### src/rtl/muldiv_pkg.sv
`default_nettype none
// ============================================================================
// muldiv_pkg : shared types, constants and helpers for the RV32M mul/div unit
// Revision   : 1.0
// ============================================================================
package muldiv_pkg;

  typedef enum logic [2:0] {
    OP_MUL    = 3'b000,
    OP_MULH   = 3'b001,
    OP_MULHSU = 3'b010,
    OP_MULHU  = 3'b011,
    OP_DIV    = 3'b100,
    OP_DIVU   = 3'b101,
    OP_REM    = 3'b110,
    OP_REMU   = 3'b111
  } op_t;

  typedef enum logic [1:0] {
    IDLE = 2'd0,
    CALC = 2'd1,
    DONE = 2'd2
  } state_t;

  // Widest value the helpers operate on; the full 2*XLEN product must fit.
  localparam int MAX_W = 64;

  localparam logic [MAX_W-1:0] DIV_BY_ZERO_Q = '1;

  // Two's-complement negation when neg is set, pass-through otherwise.
  function automatic logic [MAX_W-1:0] cond_neg(input logic [MAX_W-1:0] v, input logic neg);
    return neg ? (~v + MAX_W'(1)) : v;
  endfunction

endpackage : muldiv_pkg
`default_nettype wire

### src/rtl/muldiv_unit.sv
`default_nettype none
// ============================================================================
// muldiv_unit : iterative RV32M multiply/divide, one result bit per clock
// Revision    : 1.0
// ============================================================================
module muldiv_unit
  import muldiv_pkg::*;
#(
  parameter int XLEN = 32
) (
  input  logic            clk,
  input  logic            rst,
  input  logic            start,
  input  logic [2:0]      op,
  input  logic [XLEN-1:0] rs1_val,
  input  logic [XLEN-1:0] rs2_val,
  input  logic [4:0]      rd_addr,
  output logic            busy,
  output logic            done,
  output logic [XLEN-1:0] result,
  output logic [4:0]      rd_out,
  output logic            we_out
);

  localparam int              CW      = $clog2(XLEN);
  localparam logic [CW-1:0]   LAST    = CW'(XLEN - 1);
  localparam logic [XLEN-1:0] MIN_NEG = {1'b1, {(XLEN-1){1'b0}}};

  state_t              r_state;
  op_t                 r_op;
  logic [2*XLEN-1:0]   r_acc;
  logic [XLEN-1:0]     r_b;
  logic                r_neg_q;
  logic                r_neg_r;
  logic [CW-1:0]       r_count;

  op_t                 w_op;
  logic                w_sa, w_sb, w_neg_a, w_neg_b;
  logic [XLEN-1:0]     w_mag_a, w_mag_b;
  logic                w_div0, w_ovf;
  logic [XLEN-1:0]     w_special_res;
  logic [XLEN:0]       w_diff;
  logic [XLEN:0]       w_sum;
  logic [2*XLEN-1:0]   w_acc_next;
  logic [2*XLEN-1:0]   w_prod;
  logic [XLEN-1:0]     w_quot, w_rem;
  logic [XLEN-1:0]     w_final;

  // Operand conditioning at accept time.
  always_comb begin
    w_op    = op_t'(op);
    w_sa    = (w_op == OP_MULH) || (w_op == OP_MULHSU) || (w_op == OP_DIV) || (w_op == OP_REM);
    w_sb    = (w_op == OP_MULH) || (w_op == OP_DIV) || (w_op == OP_REM);
    w_neg_a = w_sa && rs1_val[XLEN-1];
    w_neg_b = w_sb && rs2_val[XLEN-1];
    w_mag_a = XLEN'(cond_neg(MAX_W'(rs1_val), w_neg_a));
    w_mag_b = XLEN'(cond_neg(MAX_W'(rs2_val), w_neg_b));
    w_div0  = op[2] && (rs2_val == '0);
    w_ovf   = ((w_op == OP_DIV) || (w_op == OP_REM)) && (rs1_val == MIN_NEG) && (rs2_val == '1);
    if (w_div0) begin
      w_special_res = op[1] ? rs1_val : XLEN'(DIV_BY_ZERO_Q);
    end else begin
      w_special_res = op[1] ? '0 : MIN_NEG;
    end
  end

  // Shared iteration step: r_acc holds {partial/remainder, multiplier/quotient}.
  always_comb begin
    w_diff = r_acc[2*XLEN-1:XLEN-1] - {1'b0, r_b};
    w_sum  = {1'b0, r_acc[2*XLEN-1:XLEN]} + (r_acc[0] ? {1'b0, r_b} : '0);
    if (r_op[2]) begin
      if (w_diff[XLEN]) begin
        w_acc_next = {r_acc[2*XLEN-2:0], 1'b0};
      end else begin
        w_acc_next = {w_diff[XLEN-1:0], r_acc[XLEN-2:0], 1'b1};
      end
    end else begin
      w_acc_next = {w_sum, r_acc[XLEN-1:1]};
    end
  end

  // Sign fixup applied on the final step so result is ready in DONE.
  always_comb begin
    w_prod = (2*XLEN)'(cond_neg(MAX_W'(w_acc_next), r_neg_q));
    w_quot = XLEN'(cond_neg(MAX_W'(w_acc_next[XLEN-1:0]), r_neg_q));
    w_rem  = XLEN'(cond_neg(MAX_W'(w_acc_next[2*XLEN-1:XLEN]), r_neg_r));
    case (r_op)
      OP_MUL:                         w_final = w_prod[XLEN-1:0];
      OP_MULH, OP_MULHSU, OP_MULHU:   w_final = w_prod[2*XLEN-1:XLEN];
      OP_DIV, OP_DIVU:                w_final = w_quot;
      default:                        w_final = w_rem;
    endcase
  end

  always_ff @(posedge clk) begin
    if (rst) begin
      r_state <= IDLE;
      r_op    <= OP_MUL;
      r_acc   <= '0;
      r_b     <= '0;
      r_neg_q <= 1'b0;
      r_neg_r <= 1'b0;
      r_count <= '0;
      busy    <= 1'b0;
      done    <= 1'b0;
      we_out  <= 1'b0;
      result  <= '0;
      rd_out  <= '0;
    end else begin
      case (r_state)
        IDLE: begin
          done   <= 1'b0;
          we_out <= 1'b0;
          if (start) begin
            r_op    <= w_op;
            rd_out  <= rd_addr;
            busy    <= 1'b1;
            r_count <= '0;
            if (w_div0 || w_ovf) begin
              result  <= w_special_res;
              done    <= 1'b1;
              we_out  <= (rd_addr != 5'd0);
              r_state <= DONE;
            end else begin
              r_acc   <= {{XLEN{1'b0}}, w_mag_a};
              r_b     <= w_mag_b;
              r_neg_q <= w_neg_a ^ w_neg_b;
              r_neg_r <= w_neg_a;
              r_state <= CALC;
            end
          end
        end
        CALC: begin
          r_acc   <= w_acc_next;
          r_count <= r_count + 1'b1;
          if (r_count == LAST) begin
            result  <= w_final;
            done    <= 1'b1;
            we_out  <= (rd_out != 5'd0);
            r_state <= DONE;
          end
        end
        DONE: begin
          done    <= 1'b0;
          we_out  <= 1'b0;
          busy    <= 1'b0;
          r_state <= IDLE;
        end
        default: begin
          r_state <= IDLE;
        end
      endcase
    end
  end

endmodule : muldiv_unit
`default_nettype wire

### config.mk
export PLATFORM = asap7
export DESIGN_NAME = muldiv_unit
export DESIGN_NICKNAME = d
export VERILOG_FILES = /design/src/rtl/muldiv_pkg.sv /design/src/rtl/muldiv_unit.sv
export SDC_FILE = /design/constraint.sdc
export NUM_CORES = 1
export LEC_CHECK = 0
export BUFFER_PORTS_ARGS = -buffer_cell BUFx2_ASAP7_75t_R
export CAP_MARGIN = 20
export CORE_ASPECT_RATIO = 0.6
export CORE_MARGIN = 1.5
export CORE_UTILIZATION = 38
export CORNER = BC
export CTS_CLUSTER_DIAMETER = 8
export DETAILED_ROUTE_END_ITERATION = 10
export MAX_ROUTING_LAYER = M5
export SLEW_MARGIN = 20
export SYNTH_ARGS = -nofsm -noshare
export SYNTH_HDL_FRONTEND = slang
export SYNTH_SLANG_ARGS = --single-unit
### constraint.sdc
# times in ps, capacitances in fF
create_clock -name clk -period 710 [get_ports clk]
set_input_delay 142 -clock clk [delete_from_list [all_inputs] [get_ports clk]]
set_output_delay 142 -clock clk [all_outputs]
set_load 0.5 [all_outputs]
[Yosys cells after proc, flatten, opt, wreduce, memory -nomap -nowiden]
Cells that the tools add are included.
Word-level totals
  flip-flop bits (word level): 148
  bits of input ports: 75
  output and inout bits: 40
  word-level logic and storage cells: 110
Cells by class
  equal/unequal tests: 18
  $add $sub $neg: 8
  reductions and logical operators: 30
  mux-type cells: 35
  bitwise gates (word level): 7
Operator list (count)
  $mux W32: 11
  $mux W64: 5
  $add A32 B1 Y32 const B: 4
  $not A32 Y32: 4
  $pmux W64 S2: 1
  $pmux W32 S3: 1
  $add A64 B1 Y64 const B: 1
  $eq A32 B32 Y1 const B: 2
  $not A64 Y64: 1
  $pmux W32 S2: 1
  $add A32 B32 Y33: 1
  $sub A33 B32 Y33: 1
  $logic_not A32 Y1: 1
  $eq A3 B3 Y1 const B: 4
  $pmux W5 S2: 1
  $reduce_and A2 Y1: 5
  $reduce_bool A5 Y1: 2
  $eq A3 B2 Y1 const B: 3
  $ne A2 B2 Y1 const B: 4
  $logic_or A1 B1 Y1: 7
  $mux W1: 7
  $eq A3 B1 Y1 const B: 2
  $mux W2: 3
  $pmux W1 S3: 2
  other kinds (18): 24

[Logic depth before layout (Yosys ltp)]
Gate-level depths: netlist of the first run.
  depth in word-level cells: 9
  mapped depth: 23
  depth with buffers taken out: 17

[Least setup slack after synthesis of the first run]
No wires, ideal clock.
  path kind: input -> register
  from: input rs2_val[4]
  to: register r_acc[52]
  buffers on the path: 3
  arrival: 592.9 ps
  stages: 16
  required time: 695.0 ps
  slack: 102.1 ps
  setup time: 15.0 ps
  cells stage by stage: OR5x1 -> OR4x2 -> OR5x1 -> OR5x1 -> OR4x2 -> OR5x1 -> OR4x2 -> OR5x1 -> OA21x2 -> BUFx6f -> AO21x1 -> AND2x2 -> BUFx2 -> BUFx3 -> OAI22x1 -> AND2x2
Between the ends
  word-level cells in the longest chain between the ends: 5
  elaborated cells between the ends (all ways): 7
  those cells by class: 2 x eq/ne; 5 x reduce/logical
Ends and longest elaborated chain
  start, declared: RTL line muldiv_unit.sv:16  | input logic [XLEN-1:0] rs2_val,
  $eq A32 B32 Y1 / $logic_not A32 Y1 (equally long branches): RTL line muldiv_unit.sv:59, muldiv_unit.sv:58
  $logic_and A1 B1 Y1 (on tied branches): RTL line muldiv_unit.sv:59, muldiv_unit.sv:58
  $logic_or A1 B1 Y1 *: RTL line muldiv_unit.sv:119  | if (w_div0 || w_ovf) begin
  $ne A2 B2 Y1 (no source line) *
  $reduce_and A3 Y1 (no source line) *
  end signal, assigned: RTL line muldiv_unit.sv:125  | r_acc <= {{XLEN{1'b0}}, w_mag_a};
  end signal, assigned: RTL line muldiv_unit.sv:134  | r_acc <= w_acc_next;
  end, declared: RTL line muldiv_unit.sv:31  | logic [2*XLEN-1:0] r_acc;
Every way passes the cells marked *; elsewhere a longest branch is shown, timed or not.
A chain may end at the register's enable or synchronous reset.

[Worst setup path in the final report of the first run]
  from: register r_b[0]
  to: register result[28]
Between the ends
  word-level cells in the longest chain between the ends: 9
  elaborated cells between the ends (all ways): 17
  those cells by class: 5 x add/sub; 9 x mux; 3 x bitwise
Ends and longest elaborated chain
  start, declared: RTL line muldiv_unit.sv:32  | logic [XLEN-1:0] r_b;
  start signal, assigned: RTL line muldiv_unit.sv:126  | r_b <= w_mag_b;
  $sub A33 B32 Y33 / $mux W32 (equally long branches): RTL line muldiv_unit.sv:69, muldiv_unit.sv:70
  $mux W64 / $add A32 B32 Y33 (equally long branches): RTL line muldiv_unit.sv:72, muldiv_unit.sv:70
  $mux W64 *: RTL line muldiv_unit.sv:71  | if (r_op[2]) begin
  $not A64 Y64 / $not A32 Y32 (equally long branches): RTL line muldiv_pkg.sv:32  | return neg ? (~v + MAX_W'(1)) : v;
  $add A64 B1 Y64 / $add A32 B1 Y32 (equally long branches): RTL line muldiv_pkg.sv:32
  $mux W64 / $mux W32 (equally long branches): RTL line muldiv_pkg.sv:32
  $pmux W32 S3 *: RTL line muldiv_unit.sv:87  | case (r_op)
  $mux W32 *: RTL line muldiv_unit.sv:136  | if (r_count == LAST) begin
  $pmux W32 S2 *: RTL line muldiv_unit.sv:110  | case (r_state)
  end signal, assigned: RTL line muldiv_unit.sv:120  | result <= w_special_res;
  end signal, assigned: RTL line muldiv_unit.sv:137  | result <= w_final;
  end, declared: RTL line muldiv_unit.sv:20  | output logic [XLEN-1:0] result,
Every way passes the cells marked *; elsewhere a longest branch is shown, timed or not. The select of a mux whose other input is x is not followed.

==> results of run 1 <==
-- power by group through the flow --
stage               sequential [mW]  combinational (mW)  clock (mW)
floorplan                     0.362               0.667           0
global placement              0.397               0.721           0
detailed placement            0.397               0.725           0
CTS                           0.388               0.727       0.453
global route                  0.391               0.760       0.465
finish                        0.390               0.738       0.451
-- kinds of logic after synthesis --
logic type | count (synthesis)
AO/OA/AOI/OAI | 831
AND/OR/NAND/NOR | 894
XOR/XNOR | 260
flip-flops | 148
buffers and inverters | 361
adder cells (fa/ha/maj) | 26
-- worst max-delay path, cell delays in order (launching register included) --
cell	delay (ps)
DFFHQNx1	54
INVx1	28
AND2x2	20
FAx1	18
MAJx2	28
MAJx2	23
AO21x1	28
NAND2x1	25
AO21x1	42
AO21x1	63
AND3x1	28
AO221x1	39
AND3x1	67
AND4x1	48
AO31x2	22
XNOR2x2	25
AO221x1	24
OA21x2	19
-- layer usage --
metal	vias up	global-route usage, %	part of all wire (%)
M4	137	6.45	16
M7	-	-	0
M6	0	-	0
M3	2030	17.0	39
M5	0	1.09	1.1
M2	13900	29.6	44
M1	9015	-	-
-- metrics by stage --
step / cells / area [um^2] / util [%] / hold slack [ps] / total power, mW
after global placement: 2649 / 295 / 38.6 / 40.9 / 1.12
after floorplan: 2520 / 294 / - / 39.0 / 1.03
after global routing: 2681 / 303 / 39.6 / 42.7 / 1.62
after detailed placement: 2649 / 295 / 38.6 / 41.0 / 1.12
final: 2681 / 303 / 39.6 / 41.7 / 1.58
after CTS: 2681 / 303 / 39.6 / 41.5 / 1.57
-- registers in the layout, summed over array words and instances (netlist names) --
| signal | cells |
|---|---|
| r_b | 32 |
| r_neg_q | 1 |
| r_op | 3 |
| r_acc | 64 |
| rd_out | 5 |
| busy | 1 |
| r_neg_r | 1 |
| r_count | 5 |
| r_state | 2 |
| we_out | 1 |
| result | 32 |
| done | 1 |
-- layout make-up --
class                      instances  area, um^2  area share, %
multi-input combinational       2011         229           75.5
sequential                       148        43.2           14.2
timing repair buffer             139        10.7           3.52
clock buffer                      26        7.06           2.33
inverter                         153        6.72           2.22
tap                              198        5.77           1.90
clock inverter                     6       0.860          0.284
-- cell usage in the layout (no fill, tap or decap), types with 39 or more instances in the layout --
cell	netlist	final
AND2x2	242	242
AO21x1	239	239
XNOR2x2	179	179
INVx1	153	151
DFFHQNx1	148	145
NAND2x1	136	135
OA211x2	125	125
OA21x2	118	118
BUFx2	203	118
AND3x1	114	114
NOR2x1	94	94
XOR2x2	81	81
OR3x1	79	79
AND4x1	66	66
OR2x2	56	56
AOI211x1	52	52
AOI21x1	45	45
AO32x1	43	43
OAI21x1	39	39
-- worst paths after layout --
check	startpoint	endpoint	slack [ps]	cells after the start
max	r_b[0]	result[28]	80	17
min	we_out	we_out	42	1
max reg2reg	r_b[0]	result[28]	80	17
min reg2reg	we_out	we_out	42	1
==> run_results.csv, run 1 <==
group,metric,value,unit
power,power_switching,0.582,mW
place,hpwl,7.24,mm
synthesis,netlist_area,294,um^2
global_route,overflow,0,
route,wl_m2,3.97,mm
floorplanning,dieArea,956,um^2
sta,slew_headroom,22.6,%
floorplanning,rows,79,
run,cap_violations,0,
route,wl,9.07,mm
worst_setup_path,start_kind,"register",
clock_tree,cts_setup_buffers,0,
power,vdd_drop_max,2.79,mV
synthesis,synth-adder-area-share,1.21,%
power,p_per_area,5200,mW/mm^2
sta,clock_skew,9.09,ps
synthesis,synth-simple-area-share,28.2,%
worst_setup_path,cp_max_fo,18,
layout,nets,2547,
sta,finalHoldViolations,0,
synthesis,synth_top_area_share,14.7,%
worst_setup_path,path_class,"reg -> reg",
synthesis,ys_seq_area_share,14.7,%
floorplanning,ios,115,
global_route,grt_usage,14.2,%
sta,slew_viol_final,0,
synthesis,syn_nets,2597,
route,wl_per_cell,3.38,um
synthesis,synth_seq_cells,148,
place,preCtsSetupSlack,48.9,ps
clock_tree,clock_latency,65,ps
synthesis,syn_avg_cell_area,0.117,um^2
power,swShare,36.9,%
global_route,grt_start_max_net_pins,63,
power,power_leakage,215,nW
clock_tree,cts_resized,0,
clock_tree,hold_buffers,0,
layout,drive_above_1_share,43.5,%
sta,rsz0062_at_grt,"false",
worst_setup_path,crit_arrival,687,ps
synthesis,yosys.cell_count.top_type,"AND2x2",
clock_tree,cts_tree,"done",
place,portBuffers,114,
clock_tree,cts_buffer_depth,2,
place,place.gp.congestion,0.729,
route,ant_nets,0,
status,status,"finished clean",
clock_tree,clock-sinks,148,
power,p_comb_share,46.8,%
sta,finalWorstSetupSlack,79.8,ps
clock_tree,cts_root_buf,"BUFx8",
synthesis,synthCells,2520,
synthesis,yosys_warnings,1,
route,firstDrtPassIters,5,
layout,fillers,3733,
synthesis,synth_largest_area_cell,"DFFHQNx1",
hold_path,hold_path.class,"reg -> reg",
synthesis,synth_comb_area_leader,"compound AO/OA/AOI/OAI gates",
floorplanning,core_area,766,um^2
synthesis,ys.flop_type,"DFFHQNx1",
synthesis,yosys.area_share.xor_xnor,14.2,%
floorplanning,die_x,38.9,um
synthesis,synthArstFlopShare,0,%
power,p_seq_share,24.7,%
route,routed-wl-m3,3.52,mm
sta,fin_tns_setup,0,ps
sta,worst_pin_slew,248,ps
synthesis,synth.distinct_cells,44,
power,p_clk_share,28.5,%
global_route,grt_pass1_wl,13.2,mm
synthesis,synthTopCellsByArea,"DFFHQNx1 (15%), XNOR2x2 (9.8%), AND2x2 (7.2%), AO21x1 (7.1%), BUFx2 (5.0%)",
sta,fin_crit,630,ps
layout,antenna_cells,0,
worst_setup_path,cp.required,767,ps
route,drcViolationCount,0,
route,first_iter_violations,822,
floorplanning,die_height,24.6,um
route,vias,25100,
worst_setup_path,end_kind,"register",
sta,max_freq,1.59,GHz
power,p_int,0.996,mW
layout,syn_to_final_growth,3.07,%
route,dr_wl_m4,1.48,mm
clock_tree,cts.clk_slew.worst_paths,12,ps
route,viasPerCell,9.35,
floorplanning,start_util,38.4,%
global_route,grt_pass1_vias,21400,
synthesis,synth.cells.most_frequent,"AND2x2 (242), AO21x1 (239), BUFx2 (203), XNOR2x2 (179), INVx1 (153)",
clock_tree,cts_buffers,17,
sta,setup_viol,0,
clock_tree,htreeDepth,4,
synthesis,synth-compound-area-share,34.2,%
sta,fin_crit_sh,88.8,%
No activity file was read; power rests on OpenSTA's default activity.
==> run 2: changes to the inputs <==
CELL_PAD_IN_SITES_DETAIL_PLACEMENT = 1   (was unset)
CELL_PAD_IN_SITES_GLOBAL_PLACEMENT = 1   (was unset)
PLACE_DENSITY_LB_ADDON = 0.1   (was unset)
==> run 2 against run 1 <==
  * Combinational power is 2% higher
  * Via count is 0.32% higher
  * Core utilization is 0.31 points higher
  * Flip-flop and latch count stayed put
  * Critical endpoint is now r_acc[27]
  * Largest power group unchanged
  * Setup slack better by 3.1 ps
  * Sequential share of layout area is 0.11 points lower
  * Critical path depth is 2 lower
  * Design area is 0.79% higher
  * Non-clock buffer count is 7 higher
  * Largest cell class unchanged
  * Clock skew is 2.6 ps higher
  * Power is 3.6% higher
==> run_results.csv, run 2 (synthesis results as in run 1) <==
group,metric,value,unit
layout,syn_to_final_growth,3.88,%
route,ant_nets,0,
layout,seq_area,43.2,um^2
floorplanning,rows,79,
layout,layout_commonest_cell,"AND2x2",
sta,fin_crit,627,ps
floorplanning,dieArea,956,um^2
status,status,"finished clean",
worst_setup_path,path_class,"in -> reg",
clock_tree,hold_buffers,0,
worst_setup_path,cp_max_fo,51,
global_route,overflow,0,
clock_tree,cts.clk_slew.worst_paths,11,ps
layout,top_register,"r_acc",
route,viasPerCell,9.36,
floorplanning,ios,115,
clock_tree,cts_resized,0,
route,routed-wl-m3,3.94,mm
sta,slew_headroom,15.0,%
floorplanning,die_x,38.9,um
worst_setup_path,end_kind,"register",
sta,finalHoldViolations,0,
worst_setup_path,cpMaxStageDelayCell,"OA211x2",
layout,nets,2554,
floorplanning,start_util,38.4,%
layout,fillers,4757,
sta,rsz0062_at_grt,"false",
layout,multi_input_area,229,um^2
worst_setup_path,path_buf_inv,2,
route,wl,10.3,mm
sta,setup_viol,0,
sta,fin_tns_setup,0,ps
clock_tree,clock-sinks,148,
layout,final_cell_mix,"AND2x2 (242), AO21x1 (239), XNOR2x2 (179), INVx1 (151), DFFHQNx1 (145)",
layout,fin_cells,2688,
global_route,grt_usage,16.2,%
worst_setup_path,cp.required,753,ps
route,vias,25200,
place,hpwl,8.19,mm
place,portBuffers,114,
clock_tree,clock_latency,69,ps
hold_path,hold_path.class,"reg -> reg",
global_route,grt_pass1_wl,14.5,mm
sta,slew_viol_final,0,
clock_tree,cts_setup_buffers,0,
floorplanning,core_area,766,um^2
power,vdd_drop_max,1.72,mV
power,p_per_area,5350,mW/mm^2
sta,clock_skew,11.7,ps
layout,fin_area,306,um^2
place,place_area,296,um^2
floorplanning,die_height,24.6,um
place,place.gp.congestion,0.688,
place,post-place-cells,2655,
clock_tree,cts_buffer_depth,2,
layout,reg.largest.list,"r_acc x64, r_b x32, result x32",
route,wl_per_cell,3.82,um
worst_setup_path,cpPeakStageDelay,59,ps
route,first_iter_violations,618,
layout,antenna_cells,0,
global_route,grt_start_max_net_pins,96,
route,firstDrtPassIters,4,
worst_setup_path,crit_path_cell_trace,"BUFx2, OR5x1, OR4x2, OR5x1, OR5x1, OR4x2, OR5x1, OR4x2, OR5x1, OA21x2, AO21x1, AND2x2, BUFx6f, OA211x2, AOI211x1",
sta,worst_pin_slew,272,ps
route,drcViolationCount,0,
clock_tree,htreeDepth,4,
layout,largest_reg_flops,64,
worst_setup_path,cp_top_family,"simple AND/OR/NAND/NOR gates",
clock_tree,cts_tree,"done",
sta,fin_crit_sh,88.3,%
worst_setup_path,crit_path_frequent_cell,"OR5x1",
layout,drive_above_1_share,43.6,%
route,dr.max_layer_used,"M5",
route,dr_wl_m4,1.27,mm
power,power_leakage,218,nW
worst_setup_path,start_kind,"primary input",
clock_tree,cts_buffers,17,
worst_setup_path,crit_arrival,671,ps
route,wl_m2,4.95,mm
clock_tree,cts_root_buf,"BUFx8",
run,cap_violations,0,
global_route,grt_pass1_vias,22200,
sta,max_freq,1.59,GHz
run 2: cell types whose count changed in the layout (fill, tap and decap cells not counted), sizes merged:
cell	before	now
BUF	165	169
CKINVDC	1	4
run 2: cell type report:
type,count,share of cell area (%)
inverter,153,2.20
sequential,148,14.1
clock inverter,9,0.615
multi-input combinational,2011,74.9
timing repair buffer,146,3.83
tap,198,1.89
clock buffer,23,2.42
run 2: final timing paths:
check / from / to / slack [ps] / cells after the start
max: rs2_val[3] / r_acc[27] / 83 / 15
min reg2reg: we_out / we_out / 42 / 1
max reg2reg: r_b[0] / result[19] / 97 / 17
min: we_out / we_out / 42 / 1
run 2: routing by layer:
layer  vias to the layer above  GRT usage (%)
M6                           0              -
M5                           0           1.46
M2                       14500           34.3
M3                        1499           19.3
M7                           -              -
M1                        9029              -
M4                         110           6.18
run 2: report_power, final:
| group | leakage (nW) | internal, mW | switching [mW] |
|---|---|---|---|
| clock | 8.37 | 0.316 | 0.177 |
| combinational | 185 | 0.367 | 0.387 |
| sequential | 24.2 | 0.342 | 0.0464 |
run 2: metrics by stage:
| step | hold slack, ps | power, mW | utilization [%] | setup slack [ps] |
|---|---|---|---|---|
| after floorplan | 39.0 | 1.03 | - | 102 |
| after global placement | 41.4 | 1.14 | 38.7 | 54.2 |
| after detailed placement | 41.1 | 1.14 | 38.7 | 48.4 |
| after CTS | 42.0 | 1.63 | 39.9 | 113 |
| after global routing | 42.5 | 1.68 | 39.9 | 85.3 |
| final | 41.7 | 1.64 | 39.9 | 82.9 |
==> run 3: changes to the inputs <==
CORE_MARGIN = unset   (was 1.5)
==> run 3 against run 2 <==
  * Maximum frequency about the same
  * Register-to-register slack worse by 14 ps
  * Die area shrank 6.5%
  * Clock skew up 0.78 ps
  * Final cell count about the same
  * Critical path type is now reg -> reg
  * Largest cell class unchanged
==> run_results.csv, run 3 (synthesis results as in run 1) <==
group,metric,value,unit
place,portBuffers,114,
layout,fin_cells,2689,
place,hpwl,8.09,mm
global_route,overflow,0,
sta,fin_tns_setup,0,ps
route,routed-wl-m3,3.93,mm
sta,max_freq,1.59,GHz
clock_tree,cts_root_buf,"BUFx8",
clock_tree,cts_tree,"done",
sta,worst_pin_slew,233,ps
worst_setup_path,crit_path_cell_trace,"INVx1, AND2x2, FAx1, MAJx2, MAJx2, AO21x1, NAND2x1, AOI21x1, OR3x1, AND4x1, AO221x1, AND3x1, AND4x1, AO31x2, XNOR2x2, AO221x1, OA21x2",
global_route,grt_start_max_net_pins,74,
worst_setup_path,start_kind,"register",
layout,finalCoreUtilization,39.8,%
layout,antenna_cells,0,
power,p_int,0.965,mW
sta,setup_viol,0,
worst_setup_path,rr_worst_depth,17,
route,ant_nets,0,
clock_tree,clock-sinks,148,
worst_setup_path,cpMaxStageDelayCell,"AND3x1",
global_route,grt_usage,17.3,%
clock_tree,hold_buffers,0,
layout,layout_commonest_cell,"AND2x2",
place,place.gp.congestion,0.681,
power,p_comb_share,47.4,%
route,wl,10.2,mm
sta,rsz0062_at_grt,"false",
layout,syn_to_final_growth,3.45,%
power,swShare,39.0,%
layout,top_register,"r_acc",
sta,finalHoldViolations,0,
power,vdd_drop_max,1.97,mV
power,p_clk_share,28.0,%
worst_setup_path,crit_arrival,685,ps
layout,reg.largest.list,"r_acc x64, r_b x32, result x32",
floorplanning,rows,79,
sta,clock_skew,12.5,ps
route,dr_wl_m4,1.21,mm
global_route,grt_pass1_wl,14.4,mm
layout,nets,2555,
clock_tree,cts_resized,0,
floorplanning,core_area,765,um^2
floorplanning,start_util,38.5,%
worst_setup_path,end_kind,"register",
floorplanning,ios,115,
worst_setup_path,path_class,"reg -> reg",
worst_setup_path,cp.required,768,ps
hold_path,hold_end,"we_out",
sta,slew_viol_final,0,
status,status,"finished clean",
hold_path,hold_path.class,"reg -> reg",
power,power,1.58,mW
power,p_seq_share,24.6,%
clock_tree,cts_buffers,17,
hold_path,holdPathStages,1,
route,first_iter_violations,617,
sta,holdWs,41.7,ps
worst_setup_path,cpPeakStageDelay,67,ps
place,post-place-cells,2657,
floorplanning,die_x,37.9,um
clock_tree,cts_setup_buffers,0,
power,p_per_area,5200,mW/mm^2
floorplanning,die_height,23.6,um
route,vias,25200,
clock_tree,htreeDepth,4,
route,viasPerCell,9.38,
clock_tree,cts_buffer_depth,2,
route,firstDrtPassIters,6,
layout,largest_reg_flops,64,
route,wl_m2,4.97,mm
clock_tree,cts.clk_slew.worst_paths,12,ps
worst_setup_path,r2r_end,"result[28]",
sta,fin_crit_sh,88.4,%
power,power_switching,0.618,mW
worst_setup_path,cp_max_fo,18,
worst_setup_path,r2r-start,"r_b[0]",
clock_tree,clock_latency,70,ps
route,wl_per_cell,3.79,um
hold_path,hp-start,"we_out",
global_route,grt_pass1_vias,22000,
power,power_leakage,216,nW
worst_setup_path,rrSetupSlack,83,ps
sta,slew_headroom,27.1,%
run,cap_violations,0,
layout,final_cell_mix,"AND2x2 (242), AO21x1 (239), XNOR2x2 (179), INVx1 (151), DFFHQNx1 (145)",
sta,fin_crit,627,ps
route,drcViolationCount,0,
floorplanning,dieArea,893,um^2
layout,drive_above_1_share,43.6,%
[run 3: cell count changes in the layout (fill, tap and decap cells not counted)]
cell	previous run	this run
BUFx6f	6	5
BUFx16f	17	16
INVx8	1	2
BUFx24	4	1
INVx6	1	4
CKINVDCx5p33	2	1
CKINVDCx8	0	1
BUFx12	1	0
BUFx3	25	28
[run 3: worst max-delay path, delay by kind of cell (launching register included)]
family          cells  cell delay [ps]
flops               1               57
compound gates      6              171
simple gates        6              249
fa+ha+maj           3               69
xor+xnor            1               25
buf+inv             1               27
[run 3: metal layers]
| layer | vias to the layer above | global-route usage [%] | part of all wire (%) |
|---|---|---|---|
| M1 | 9031 | - | - |
| M2 | 14600 | 37.2 | 49 |
| M3 | 1476 | 20.9 | 39 |
| M4 | 108 | 6.00 | 12 |
| M5 | 0 | 1.50 | 0.89 |
| M6 | 0 | - | 0 |
| M7 | - | - | 0 |
[run 3: area by class of cell]
type,instances,area (um^2)
multi-input cells,2011,229
repair buffers,147,11.5
well taps,198,5.77
clock inverters,13,2.38
clock buffers,19,5.86
inverters,153,6.72
fillers,4737,460
flip-flops and latches,148,43.2
[run 3: worst max-delay path by stage]
stage | cells after the start | endpoint | start | slack [ps]
after floorplan | 16 | r_acc[52] | rs2_val[4] | 102
after global placement | 15 | result[25] | rs2_val[3] | 50
after detailed placement | 15 | result[25] | rs2_val[3] | 46
after CTS | 17 | result[28] | r_b[0] | 92
after global routing | 17 | result[28] | r_b[0] | 73
final | 17 | result[28] | r_b[0] | 83
[run 3: power groups by stage]
stage | sequential [mW] | clock, mW | combinational (mW)
global placement | 0.398 | 0 | 0.737
CTS | 0.389 | 0.446 | 0.742
finish | 0.390 | 0.443 | 0.750
floorplan | 0.362 | 0 | 0.667
detailed placement | 0.398 | 0 | 0.740
global route | 0.392 | 0.458 | 0.774
[run 3: metrics by stage]
stage               setup slack [ps]  instance area (um^2)
floorplan                        102                   294
global placement                50.0                   296
detailed placement              45.9                   296
CTS                             91.8                   304
global route                    72.6                   304
finish                          82.7                   304
